===== config.mk =====
export PLATFORM = asap7
export DESIGN_NAME = mem_copy_engine_flat
export DESIGN_NICKNAME = d
export VERILOG_FILES = /design/src/rtl/mem_copy_engine_if.sv /design/src/rtl/mem_copy_engine.sv /design/src/flat_wrapper.sv
export SDC_FILE = /design/constraint.sdc
export NUM_CORES = 1
export LEC_CHECK = 0
export ABC_AREA = 1
export BUFFER_PORTS_ARGS = -buffer_cell BUFx3_ASAP7_75t_R
export CORE_MARGIN = 1
export CORE_UTILIZATION = 35
export CORNER = TC
export DETAILED_ROUTE_END_ITERATION = 7
export PLACE_DENSITY = 0.66
export SLEW_MARGIN = 20
export SYNTH_ARGS = -nofsm -noshare
export SYNTH_HDL_FRONTEND = slang
export SYNTH_SLANG_ARGS = --single-unit

===== constraint.sdc =====
# times in ps, capacitances in fF
create_clock -name clk -period 670 [get_ports clk]
set_input_delay 67 -clock clk [delete_from_list [all_inputs] [get_ports clk]]
set_output_delay 67 -clock clk [all_outputs]
set_load 10 [all_outputs]

===== src/rtl/mem_copy_engine_if.sv =====
// rtl/mem_copy_engine_if.sv - memory port bundle between the copy engine and byte-addressed memory
interface mem_copy_engine_if;
  logic        mem_en;
  logic        mem_wr;
  logic        mem_wide;
  logic [15:0] mem_addr;
  logic [15:0] mem_wdata;
  logic [15:0] mem_rdata;

  modport master (
    output mem_en, mem_wr, mem_wide, mem_addr, mem_wdata,
    input  mem_rdata
  );

  modport slave (
    input  mem_en, mem_wr, mem_wide, mem_addr, mem_wdata,
    output mem_rdata
  );
endinterface


===== src/rtl/mem_copy_engine.sv =====
// rtl/mem_copy_engine.sv - block copy DMA helper, word transfers with a byte tail
// Optional pattern-fill mode enabled by defining MEM_COPY_FILL_EN.
module mem_copy_engine #(
  parameter int LEN_W = 16
) (
  input  logic             clk,
  input  logic             reset,
  input  logic             start,
  input  logic [15:0]      src,
  input  logic [15:0]      dst,
  input  logic [LEN_W-1:0] len,
`ifdef MEM_COPY_FILL_EN
  input  logic             fill,
  input  logic [15:0]      pattern,
`endif
  output logic             busy,
  output logic             done,
  mem_copy_engine_if.master mem
);

  typedef enum logic [1:0] {IDLE, RD, WR, FIN} state_t;

  state_t           state, state_nxt;
  logic [15:0]      src_q, dst_q;
  logic [LEN_W-1:0] count_q, count_nxt, step;
  logic [15:0]      addr_step;
  logic             wide;
  logic             done_q;
  logic             fill_mode, start_fill;
  logic [15:0]      wide_word;
  logic [7:0]       narrow_byte;

`ifdef MEM_COPY_FILL_EN
  logic             fill_q;
  logic [15:0]      pattern_q;

  assign fill_mode   = fill_q;
  assign start_fill  = fill;
  assign wide_word   = fill_q ? pattern_q : mem.mem_rdata;
  assign narrow_byte = fill_q ? pattern_q[7:0] : mem.mem_rdata[15:8];
`else
  assign fill_mode   = 1'b0;
  assign start_fill  = 1'b0;
  assign wide_word   = mem.mem_rdata;
  assign narrow_byte = mem.mem_rdata[15:8];
`endif

  // Word transfers while at least two bytes remain; a single tail byte goes narrow.
  assign wide      = (count_q > LEN_W'(1));
  assign step      = wide ? LEN_W'(2) : LEN_W'(1);
  assign addr_step = wide ? 16'd2 : 16'd1;
  assign count_nxt = count_q - step;

  always_ff @(posedge clk) begin
    if (reset) begin
      state   <= IDLE;
      src_q   <= '0;
      dst_q   <= '0;
      count_q <= '0;
      done_q  <= 1'b0;
`ifdef MEM_COPY_FILL_EN
      fill_q    <= 1'b0;
      pattern_q <= '0;
`endif
    end else begin
      state  <= state_nxt;
      // done trails FIN by a cycle so it lands in the first idle cycle with busy low.
      done_q <= (state == FIN);
      if (state == IDLE && start) begin
        src_q   <= src;
        dst_q   <= dst;
        count_q <= len;
`ifdef MEM_COPY_FILL_EN
        fill_q    <= fill;
        pattern_q <= pattern;
`endif
      end
      if (state == WR) begin
        src_q   <= src_q + addr_step;
        dst_q   <= dst_q + addr_step;
        count_q <= count_nxt;
      end
    end
  end

  always_comb begin
    state_nxt     = state;
    mem.mem_en    = 1'b0;
    mem.mem_wr    = 1'b0;
    mem.mem_wide  = 1'b0;
    mem.mem_addr  = '0;
    mem.mem_wdata = '0;
    case (state)
      IDLE: begin
        if (start) begin
          if (len == '0)      state_nxt = FIN;
          else if (start_fill) state_nxt = WR;
          else                state_nxt = RD;
        end
      end
      RD: begin
        mem.mem_en   = 1'b1;
        mem.mem_wide = wide;
        mem.mem_addr = src_q;
        state_nxt    = WR;
      end
      WR: begin
        mem.mem_en    = 1'b1;
        mem.mem_wr    = 1'b1;
        mem.mem_wide  = wide;
        mem.mem_addr  = dst_q;
        mem.mem_wdata = wide ? wide_word : {8'h00, narrow_byte};
        if (count_nxt == '0) state_nxt = FIN;
        else if (fill_mode)  state_nxt = WR;
        else                 state_nxt = RD;
      end
      FIN: begin
        state_nxt = IDLE;
      end
      default: state_nxt = IDLE;
    endcase
    // Reset kills the port in the same cycle so an in-flight write never lands.
    if (reset) begin
      mem.mem_en    = 1'b0;
      mem.mem_wr    = 1'b0;
      mem.mem_wide  = 1'b0;
      mem.mem_addr  = '0;
      mem.mem_wdata = '0;
    end
  end

  assign busy = (state != IDLE) && !reset;
  assign done = done_q;

endmodule


===== src/flat_wrapper.sv =====
// flat-port wrapper written by rule: the top's interface ports become plain ports
module mem_copy_engine_flat 
#(
  parameter int LEN_W = 16
)
  (clk, reset, start, src, dst, len, busy, done, mem_mem_en, mem_mem_wr, mem_mem_wide, mem_mem_addr, mem_mem_wdata, mem_mem_rdata);
  mem_copy_engine_if mem_i ();
  input  logic clk;
  input  logic reset;
  input  logic start;
  input  logic [15:0] src;
  input  logic [15:0] dst;
  input  logic [LEN_W-1:0] len;
  output logic busy;
  output logic done;
  output wire logic [$bits(mem_i.mem_en)-1:0] mem_mem_en;
  output wire logic [$bits(mem_i.mem_wr)-1:0] mem_mem_wr;
  output wire logic [$bits(mem_i.mem_wide)-1:0] mem_mem_wide;
  output wire logic [$bits(mem_i.mem_addr)-1:0] mem_mem_addr;
  output wire logic [$bits(mem_i.mem_wdata)-1:0] mem_mem_wdata;
  input wire logic [$bits(mem_i.mem_rdata)-1:0] mem_mem_rdata;
  assign mem_mem_en = mem_i.mem_en;
  assign mem_mem_wr = mem_i.mem_wr;
  assign mem_mem_wide = mem_i.mem_wide;
  assign mem_mem_addr = mem_i.mem_addr;
  assign mem_mem_wdata = mem_i.mem_wdata;
  assign mem_i.mem_rdata = mem_mem_rdata;
  mem_copy_engine #(.LEN_W(LEN_W)) u_core (.clk(clk), .reset(reset), .start(start), .src(src), .dst(dst), .len(len), .busy(busy), .done(done), .mem(mem_i));
endmodule

==> metrics.md, run 1 <==
| Metric | Value |
|---|---|
| Run status | `finished clean` |
| Via count normalized by instance count | `between 7 and 8` |
| Commonest non-fill, non-tap cell in the layout | `BUFx3_ASAP7_75t_R` |
| Largest net degree at the start of global routing | `48` |
| Layout cell share with drive strength beyond 1 | `between 30% and 40%` |
| Die Span X | `between 10 and 15 um` |
| Ant diodes | `0` |
| Average detailed-routed wire length per instance | `2.14 um` |
| Power density over cell area | `3800 nW/um^2` |
| Final Util | `between 40% and 50%` |
| RSZ-0062 raised after global routing | `false` |
| Total Die Area | `~220 um^2` |
| Share of the yosys chip area belonging to registers | `between 20% and 30%` |
| Number of pins exceeding their max-slew limit in the final report | `0` |
| Cts repair resizes | `0` |
| Number of nets at the end of the flow | `~660` |
| Area added between synthesis and finish | `18.7%` |
| Mean cell area of the mapped netlist | `0.115 um^2` |
| M4 Wirelength | `approximately 130 um` |
| Wl on M2 | `586 um` |
| Combined global-route utilization of all metal layers | `7.95%` |
| HPWL Detailed | `around 1100 um` |
| Quantity of hold-fixing buffers added after cts | `0` |
| Share of power burned in combinational logic | `a little over a third` |
| Number of antenna-violating nets in the routed design | `0` |
| DR WL M3 | `a little over 700 um` |
| Post-CTS Setup Bufs | `0` |
| Launching element of the worst setup path | `u_core.state[1]` |
| Startpoint of the lowest-slack hold path | `dst[1]` |
| Final design instance area without fill | `69.9 um^2` |
| Transition time at the pin with the least slew margin | `approximately 200 ps` |
| Worst path setup slack after routing | `168 ps` |
| CTS H-Tree Depth | `2` |
| Violation count after the first detailed-routing iteration | `between 90 and 100` |
| Net switching power | `around 0.093 mW` |
| Max capacitance violation total | `0` |
| Total power draw | `0.266 mW` |
| Synth warnings | `1` |
| Reg-to-reg critical path startpoint | `u_core.state[0]` |
| First-pass GRT wire length | `2320 um` |
| Final clock skew | `about 5.0 ps` |
| Clock transition at the registers of the reported paths | `about 31 ps` |
| Class of the worst hold path | `in2reg` |
| Final setup violation count | `0` |
| CTS tree | `built` |
| Hold path depth | `3` |
| Vias in the first global route | `approximately 4600` |
| Clock latency on the worst-skew pair | `~62 ps` |
| # fillers | `roughly 860` |
| Depth of the most critical reg-to-reg path | `7` |
| Total of flip-flops plus latches after synthesis | `51` |
| Port-buffer cells | `~100` |
| CTS root buffer | `BUFx4_ASAP7_75t_R` |
| Multi-input gate area in the final layout | `~39 um^2` |
| Die Span Y | `around 15 um` |
| Post-synth design cell area | `approximately 60 um^2` |
| Headroom to the max-slew limit | `a little under two fifths` |
| Post-route fraction of the period consumed by the critical path | `74.9%` |
| Worst slack after detailed placement | `~230 ps` |
| Row cnt | `47` |
| Data arrival time of the critical path | `435 ps` |
| Cell count after placement | `around 700` |
| Final routed wirelength across all metal layers | `1480 um` |
| Sort of element at the start of the critical path | `flip-flop` |
| Final Wtd Congestion | `between 0.5 and 0.6` |
| Internal power | `0.172 mW` |
| Clk pwr share | `approximately a quarter` |
| Initial cell density of the core | `a little over a third` |
| Hold slack final | `32.7 ps` |
| IO Count | `104` |
| Area post-placement | `68.8 um^2` |
| Num CTS Buffers | `5` |
| Maximum VDD drop | `between 1 and 1.5 mV` |
| Shortest period the worst path allows | `around 500 ps` |
| Synthesized netlist cell count | `a little over 500` |
| Sequential fraction of design power | `39.7%` |
| Routed vias | `approximately 5000` |
| Setup tns final | `0 ps` |
| Count of cell types in the netlist | `34` |
| Switching portion of total power | `35.1%` |
| Achievable clock frequency | `1.99 GHz` |
| Number of sinks on the clock net | `51` |
| Sequential cell area in the final layout | `14.9 um^2` |
| Setup CP Type | `reg2out` |
| Drc violations | `0` |
| Syn nets | `between 500 and 600` |
| GRT overflow | `0` |
| Leakage power | `about 64 nW` |
| Core area | `164 um^2` |
| Worst-case clock buffer depth | `2` |
| Commonest cells after routing, fill and taps aside | `BUFx3_ASAP7_75t_R, INVx1_ASAP7_75t_R, DFFHQNx1_ASAP7_75t_R` |
| Fraction of registers with async set/reset | `0%` |
| Non-filler cells, final | `roughly 690` |
| CP endpoint kind | `primary output` |
| Number of iterations in the first detailed-routing pass | `3` |
| CP max FO | `25` |
| Critical Path RT | `around 600 ps` |
| Number of hold violations in the final report | `0` |
| Top flip-flop cell by instance count after synthesis | `DFFHQNx1_ASAP7_75t_R` |
## critical path: stages, from the launching register on
cell and delay (ps):
DFFHQNx1_ASAP7_75t_R 71, INVx1_ASAP7_75t_R 61, AND3x1_ASAP7_75t_R 107, BUFx3_ASAP7_75t_R 61
AO32x1_ASAP7_75t_R 33, BUFx3_ASAP7_75t_R 31
## cells by family (layout without fill, tap and decap cells)
logic type,after synthesis,in the layout,share of synthesized area [%]
AOI/OAI and AO/OA,180,180,33.0
and+or+nand+nor,177,177,30.0
buffers and inverters,93,177,8.44
DFF,51,51,25.2
xor gates and xnor gates,12,12,3.37
## power by group through the flow
stage | Clock [mW] | Combinational (mW) | Sequential, mW
6_report | 0.0647 | 0.0955 | 0.105
3_5_place_dp | 0 | 0.0951 | 0.109
2_1_floorplan | 0 | 0.0776 | 0.108
3_3_place_gp | 0 | 0.0944 | 0.109
4_1_cts | 0.0654 | 0.0955 | 0.105
5_1_grt | 0.0679 | 0.100 | 0.106
## cell usage after synthesis, drive strengths merged (2+ instances only)
| library cell | count | area (um^2) |
|---|---|---|
| NAND2 | 44 | 4.43 |
| OR2 | 2 | 0.175 |
| OR3 | 6 | 0.525 |
| OR5 | 2 | 0.233 |
| DFFHQN | 51 | 14.9 |
| AND2 | 23 | 2.13 |
| INV | 62 | 2.71 |
| AO221 | 2 | 0.292 |
| AOI221 | 2 | 0.408 |
| AND4 | 2 | 0.204 |
| OA21 | 42 | 4.29 |
| OR4 | 2 | 0.204 |
| NOR2 | 40 | 3.85 |
| OA211 | 5 | 0.583 |
| NAND3 | 8 | 1.41 |
| XOR2 | 11 | 1.82 |
| OAI21 | 20 | 2.33 |
| AND3 | 45 | 4.05 |
| AO22 | 5 | 0.671 |
| AO21 | 48 | 4.20 |
| AOI21 | 27 | 3.15 |
| OAI22 | 4 | 0.583 |
| AO32 | 25 | 2.92 |
| NOR3 | 2 | 0.321 |
| BUF | 31 | 2.26 |
## state kept, by name (all words and copies together), names as in the netlist
name and flops:
u_core.count_q 16, u_core.done 1, u_core.dst_q 16, u_core.src_q 16, u_core.state 2
## final timing paths
check                    endpoint  slack (ps)
setup / recovery  mem_mem_addr[9]         168
setup reg to reg  u_core.dst_q[9]         225
hold reg to reg   u_core.src_q[5]          68
hold / removal    u_core.dst_q[1]          33
## area by class of cell
type	count	area share, %
multi-input combinational	369	55.9
sequential	51	21.3
timing repair buffer	107	13.4
tap	94	3.92
inverter	62	3.90
clock buffer	7	1.52
clock inverter	1	0.146
## layer usage
metal / global-route usage [%] / share of wire [%]
M4: 2.20 / 8.6
M7: 0 / 0
M6: 0 / 0
M5: 2.40 / 3.5
M3: 16.1 / 48
M2: 17.9 / 40
(Power assumes the default switching activity.)
==> run 2, diff against run 1 <==
clock period = 470 ps   (was 670 ps; I/O delays follow)
==> metrics.md, run 2 (synthesis results as in run 1) <==
| Metric | Value |
|---|---|
| Run status | `finished clean` |
| RSZ-0062 raised after global routing | `false` |
| Final setup violation count | `0` |
| Number of sinks on the clock net | `51` |
| Via count normalized by instance count | `7.02` |
| HPWL Detailed | `roughly 1100 um` |
| Class of the worst hold path | `in2reg` |
| CTS tree | `built` |
| Sort of element at the start of the critical path | `flip-flop` |
| Initial cell density of the core | `between 30% and 40%` |
| Data arrival time of the critical path | `a little under 400 ps` |
| Post-route fraction of the period consumed by the critical path | `between 90 and 100%` |
| Area added between synthesis and finish | `18.4%` |
| CP max FO | `19` |
| Port-buffer cells | `a little over 100` |
| Number of hold violations in the final report | `0` |
| Hold slack final | `approximately 13 ps` |
| Number of pins exceeding their max-slew limit in the final report | `0` |
| Number of iterations in the first detailed-routing pass | `4` |
| Die Span X | `approximately 15 um` |
| Headroom to the max-slew limit | `a little over half` |
| Number of antenna-violating nets in the routed design | `0` |
| Commonest non-fill, non-tap cell in the layout | `BUFx3_ASAP7_75t_R` |
| Critical Path RT | `423 ps` |
| Quantity of hold-fixing buffers added after cts | `0` |
| Final Util | `42.6%` |
| Layout cell share with drive strength beyond 1 | `between 30% and 40%` |
| Die Span Y | `roughly 15 um` |
| Worst-case clock buffer depth | `2` |
| Transition time at the pin with the least slew margin | `around 140 ps` |
| Shortest period the worst path allows | `around 440 ps` |
| Final Wtd Congestion | `roughly 0.52` |
| Combined global-route utilization of all metal layers | `between 7 and 8%` |
| Setup CP Type | `reg2out` |
| Row cnt | `47` |
| Leakage power | `~63 nW` |
| CTS H-Tree Depth | `2` |
| CTS root buffer | `BUFx4_ASAP7_75t_R` |
| GRT overflow | `0` |
| IO Count | `about 100` |
| Cts repair resizes | `0` |
| Post-CTS Setup Bufs | `0` |
| Core area | `164 um^2` |
| Final clock skew | `a little over 4 ps` |
| Average detailed-routed wire length per instance | `approximately 2.1 um` |
| Achievable clock frequency | `2.27 GHz` |
| Clock latency on the worst-skew pair | `61 ps` |
| Max capacitance violation total | `0` |
| Commonest cells after routing, fill and taps aside | `BUFx3_ASAP7_75t_R, INVx1_ASAP7_75t_R, DFFHQNx1_ASAP7_75t_R` |
| Number of nets at the end of the flow | `~670` |
| Maximum VDD drop | `1.47 mV` |
| Num CTS Buffers | `5` |
| Power density over cell area | `around 5000 nW/um^2` |
| Vias in the first global route | `4760` |
| Routed vias | `around 5000` |
| Final routed wirelength across all metal layers | `between 1000 and 1500 um` |
| Ant diodes | `0` |
| Drc violations | `0` |
| Violation count after the first detailed-routing iteration | `95` |
| Setup tns final | `0 ps` |
| CP endpoint kind | `primary output` |
| Clock transition at the registers of the reported paths | `~29 ps` |
| Largest net degree at the start of global routing | `a little under 50` |
| Total Die Area | `approximately 220 um^2` |
| First-pass GRT wire length | `2320 um` |
| Registers with the highest flip-flop counts | `u_core.count_q (16), u_core.dst_q (16), u_core.src_q (16)` |
run 2: area by class of cell:
class,instances,area (um^2)
Multi-Input combinational cell,369,39.1
Clock buffer,8,0.816
Inverter,62,2.73
Sequential cell,51,14.9
Fill cell,828,94.0
Tap cell,94,2.74
Timing Repair Buffer,109,9.54
run 2: critical path, stage by stage, from the launching register on:
cell                  delay (ps)
DFFHQNx1_ASAP7_75t_R          79
NAND2x2_ASAP7_75t_R           28
NOR2x2_ASAP7_75t_R            20
NAND2x2_ASAP7_75t_R           18
NOR2x2_ASAP7_75t_R            25
INVx1_ASAP7_75t_R             63
OA21x2_ASAP7_75t_R            42
OA21x2_ASAP7_75t_R            22
BUFx3_ASAP7_75t_R             29
run 2: final timing paths:
kind	to	cells past startpoint	slack [ps]	start
setup / recovery	mem_mem_wdata[7]	8	30	u_core.count_q[6]
hold / removal	u_core.dst_q[1]	3	13	dst[1]
setup reg to reg	u_core.src_q[12]	12	106	u_core.count_q[6]
hold reg to reg	u_core.src_q[5]	2	69	u_core.src_q[5]
run 2: report_power, final:
part           internal [mW]  switching [mW]
clock                 0.0292          0.0426
combinational         0.0599          0.0754
sequential             0.140          0.0101
run 2: routing by layer:
metal  vias up  track usage (%)  wire, um
M7           -                0         0
M6           0                0         0
M5           0             2.44        50
M4          42             2.48       154
M3         297             16.1       701
M2        2585             17.6       543
M1        1938                -         -
run 2: through the flow:
| step | area, um^2 | cells | total power [mW] | worst slack [ps] |
|---|---|---|---|---|
| 5_1_grt | 69.8 | 693 | 0.370 | 12.7 |
| 4_1_cts | 69.8 | 693 | 0.359 | 27.9 |
| 6_report | 69.8 | 693 | 0.357 | 30.3 |
| 2_1_floorplan | 58.9 | 513 | 0.265 | 123 |
| 3_5_place_dp | 68.9 | 685 | 0.291 | 98.9 |
| 3_3_place_gp | 68.9 | 685 | 0.290 | 104 |
==> run 3, diff against run 2 <==
CTS_BUF_LIST = BUFx4_ASAP7_75t_R BUFx8_ASAP7_75t_R   (was default)
==> metrics.md, run 3 (synthesis results as in run 1) <==
| Metric | Value |
|---|---|
| Number of antenna-violating nets in the routed design | `0` |
| IO Count | `104` |
| Drc violations | `0` |
| Run status | `finished clean` |
| DR WL M3 | `a little over 700 um` |
| Number of sinks on the clock net | `between 50 and 60` |
| RSZ-0062 raised after global routing | `false` |
| CP top delay family | `buffers and inverters` |
| Sequential fraction of design power | `roughly two fifths` |
| Net switching power | `between 0.1 and 0.15 mW` |
| HPWL Detailed | `around 1100 um` |
| Internal power | `approximately 0.24 mW` |
| Average detailed-routed wire length per instance | `between 2 and 2.5 um` |
| Maximum VDD drop | `~1.6 mV` |
| # fillers | `826` |
| Number of pins exceeding their max-slew limit in the final report | `0` |
| Clock latency on the worst-skew pair | `just over 60 ps` |
| Total Die Area | `about 220 um^2` |
| Number of nets at the end of the flow | `665` |
| Shortest period the worst path allows | `440 ps` |
| Vias in the first global route | `around 4800` |
| Combined global-route utilization of all metal layers | `under 10%` |
| GRT overflow | `0` |
| Row cnt | `47` |
| Hold path depth | `3` |
| Violation count after the first detailed-routing iteration | `120` |
| Commonest non-fill, non-tap cell in the layout | `BUFx3_ASAP7_75t_R` |
| Multi-input gate area in the final layout | `39.1 um^2` |
| Transition time at the pin with the least slew margin | `approximately 140 ps` |
| Cell at the slowest stage of the critical path | `DFFHQNx1_ASAP7_75t_R` |
| Switching portion of total power | `around a third` |
| Depth of the most critical reg-to-reg path | `12` |
| Final setup violation count | `0` |
| Num CTS Buffers | `5` |
| Class of the worst hold path | `in2reg` |
| CP max FO | `19` |
| Post-route fraction of the period consumed by the critical path | `93.5%` |
| Layout cell share with drive strength beyond 1 | `36.2%` |
| Sequential cell area in the final layout | `around 15 um^2` |
| Total stage count of the critical path | `8` |
| Share of power burned in combinational logic | `37.0%` |
| Area added between synthesis and finish | `18.7%` |
| Final routed wirelength across all metal layers | `between 1000 and 1500 um` |
| Clk pwr share | `between 20% and 30%` |
| Post-CTS Setup Bufs | `0` |
| Port-buffer cells | `around 100` |
| Number of hold violations in the final report | `0` |
| Wl on M2 | `about 560 um` |
| Setup CP Type | `reg2out` |
| Highest routing layer actually used | `M5` |
| Cell-by-cell listing of the critical path | `NAND2x2 -> NOR2x2 -> NAND2x2 -> NOR2x2 -> INVx1 -> OA21x2 -> OA21x2 -> BUFx3` |
| Headroom to the max-slew limit | `around 55%` |
| Die Span Y | `15.0 um` |
| Largest net degree at the start of global routing | `49` |
| CTS root buffer | `BUFx4_ASAP7_75t_R` |
| Largest stage delay, worst path | `slightly below 80 ps` |
| Die Span X | `about 15 um` |
| Data arrival time of the critical path | `about 400 ps` |
| Final design instance area without fill | `69.9 um^2` |
| Quantity of hold-fixing buffers added after cts | `0` |
| Registers with the highest flip-flop counts | `u_core.count_q (16), u_core.dst_q (16), u_core.src_q (16)` |
| CP endpoint kind | `primary output` |
| Clock transition at the registers of the reported paths | `roughly 29 ps` |
| Core area | `roughly 160 um^2` |
| Ant diodes | `0` |
| Routed vias | `4880` |
| Power density over cell area | `approximately 5200 nW/um^2` |
| Buf/Inv on CP | `2` |
| Leakage power | `63.6 nW` |
| M4 Wirelength | `between 100 and 150 um` |
| CTS H-Tree Depth | `2` |
| Setup tns final | `0 ps` |
| First-pass GRT wire length | `around 2300 um` |
| Max capacitance violation total | `0` |
| Worst-case clock buffer depth | `2` |
| Area post-placement | `just under 70 um^2` |
| CTS tree | `built` |
| Critical Path RT | `roughly 420 ps` |
| Final clock skew | `between 3 and 4 ps` |
| Via count normalized by instance count | `7.04` |
| Number of iterations in the first detailed-routing pass | `2` |
| Commonest cells after routing, fill and taps aside | `BUFx3_ASAP7_75t_R, INVx1_ASAP7_75t_R, DFFHQNx1_ASAP7_75t_R` |
| Achievable clock frequency | `~2.3 GHz` |
| Sort of element at the start of the critical path | `flip-flop` |
| Final Wtd Congestion | `0.516` |
| Cts repair resizes | `0` |
| Initial cell density of the core | `a little over a third` |
run 3: cell count changes in the layout (fill, tap and decap cells not counted):
cell / previous run / this run
BUFx4f_ASAP7_75t_R: 2 / 0
BUFx8_ASAP7_75t_R: 0 / 2
BUFx2_ASAP7_75t_R: 1 / 0
BUFx4_ASAP7_75t_R: 5 / 6
run 3: final timing paths:
path / startpoint / to / slack, ps
max: u_core.count_q[6] / mem_mem_wdata[7] / 30
min reg2reg: u_core.src_q[5] / u_core.src_q[5] / 69
max reg2reg: u_core.count_q[6] / u_core.src_q[12] / 107
min: dst[1] / u_core.dst_q[1] / 13
run 3: layer usage:
layer,global-route usage [%],vias up
M1,-,1937
M2,17.6,2633
M3,16.1,268
M4,2.48,42
M5,2.44,0
M6,0,0
M7,0,-
run 3: cell type report:
cell class,count,area share [%]
inverter,62,3.90
clock buffer,8,1.38
tap,94,3.92
timing repair buffer,109,13.6
sequential,51,21.3
multi-input combinational,369,55.9
run 3: worst register-to-register path, delay by kind of cell (launching register included):
family | cells | stage delay [ps]
simple gates | 9 | 205
compound gates | 3 | 66
flops | 1 | 79
run 3: per-stage QoR:
| stage | util [%] | total power [mW] | instances | worst slack, ps | hold WS [ps] |
|---|---|---|---|---|---|
| 2_1_floorplan | - | 0.265 | 513 | 123 | 59.8 |
| 3_3_place_gp | 42.1 | 0.290 | 685 | 104 | 68.0 |
| 3_5_place_dp | 42.1 | 0.291 | 685 | 98.9 | 69.5 |
| 4_1_cts | 42.7 | 0.367 | 693 | 28.2 | 11.4 |
| 5_1_grt | 42.7 | 0.378 | 693 | 13.0 | 9.99 |
| 6_report | 42.7 | 0.366 | 693 | 30.5 | 12.8 |
run 3: power by group through the flow:
stage	clock [mW]	combinational, mW	sequential, mW
final	0.0803	0.135	0.150
after global routing	0.0849	0.142	0.151
after CTS	0.0811	0.136	0.150
after detailed placement	0	0.135	0.156
after global placement	0	0.134	0.155
after floorplan	0	0.111	0.155
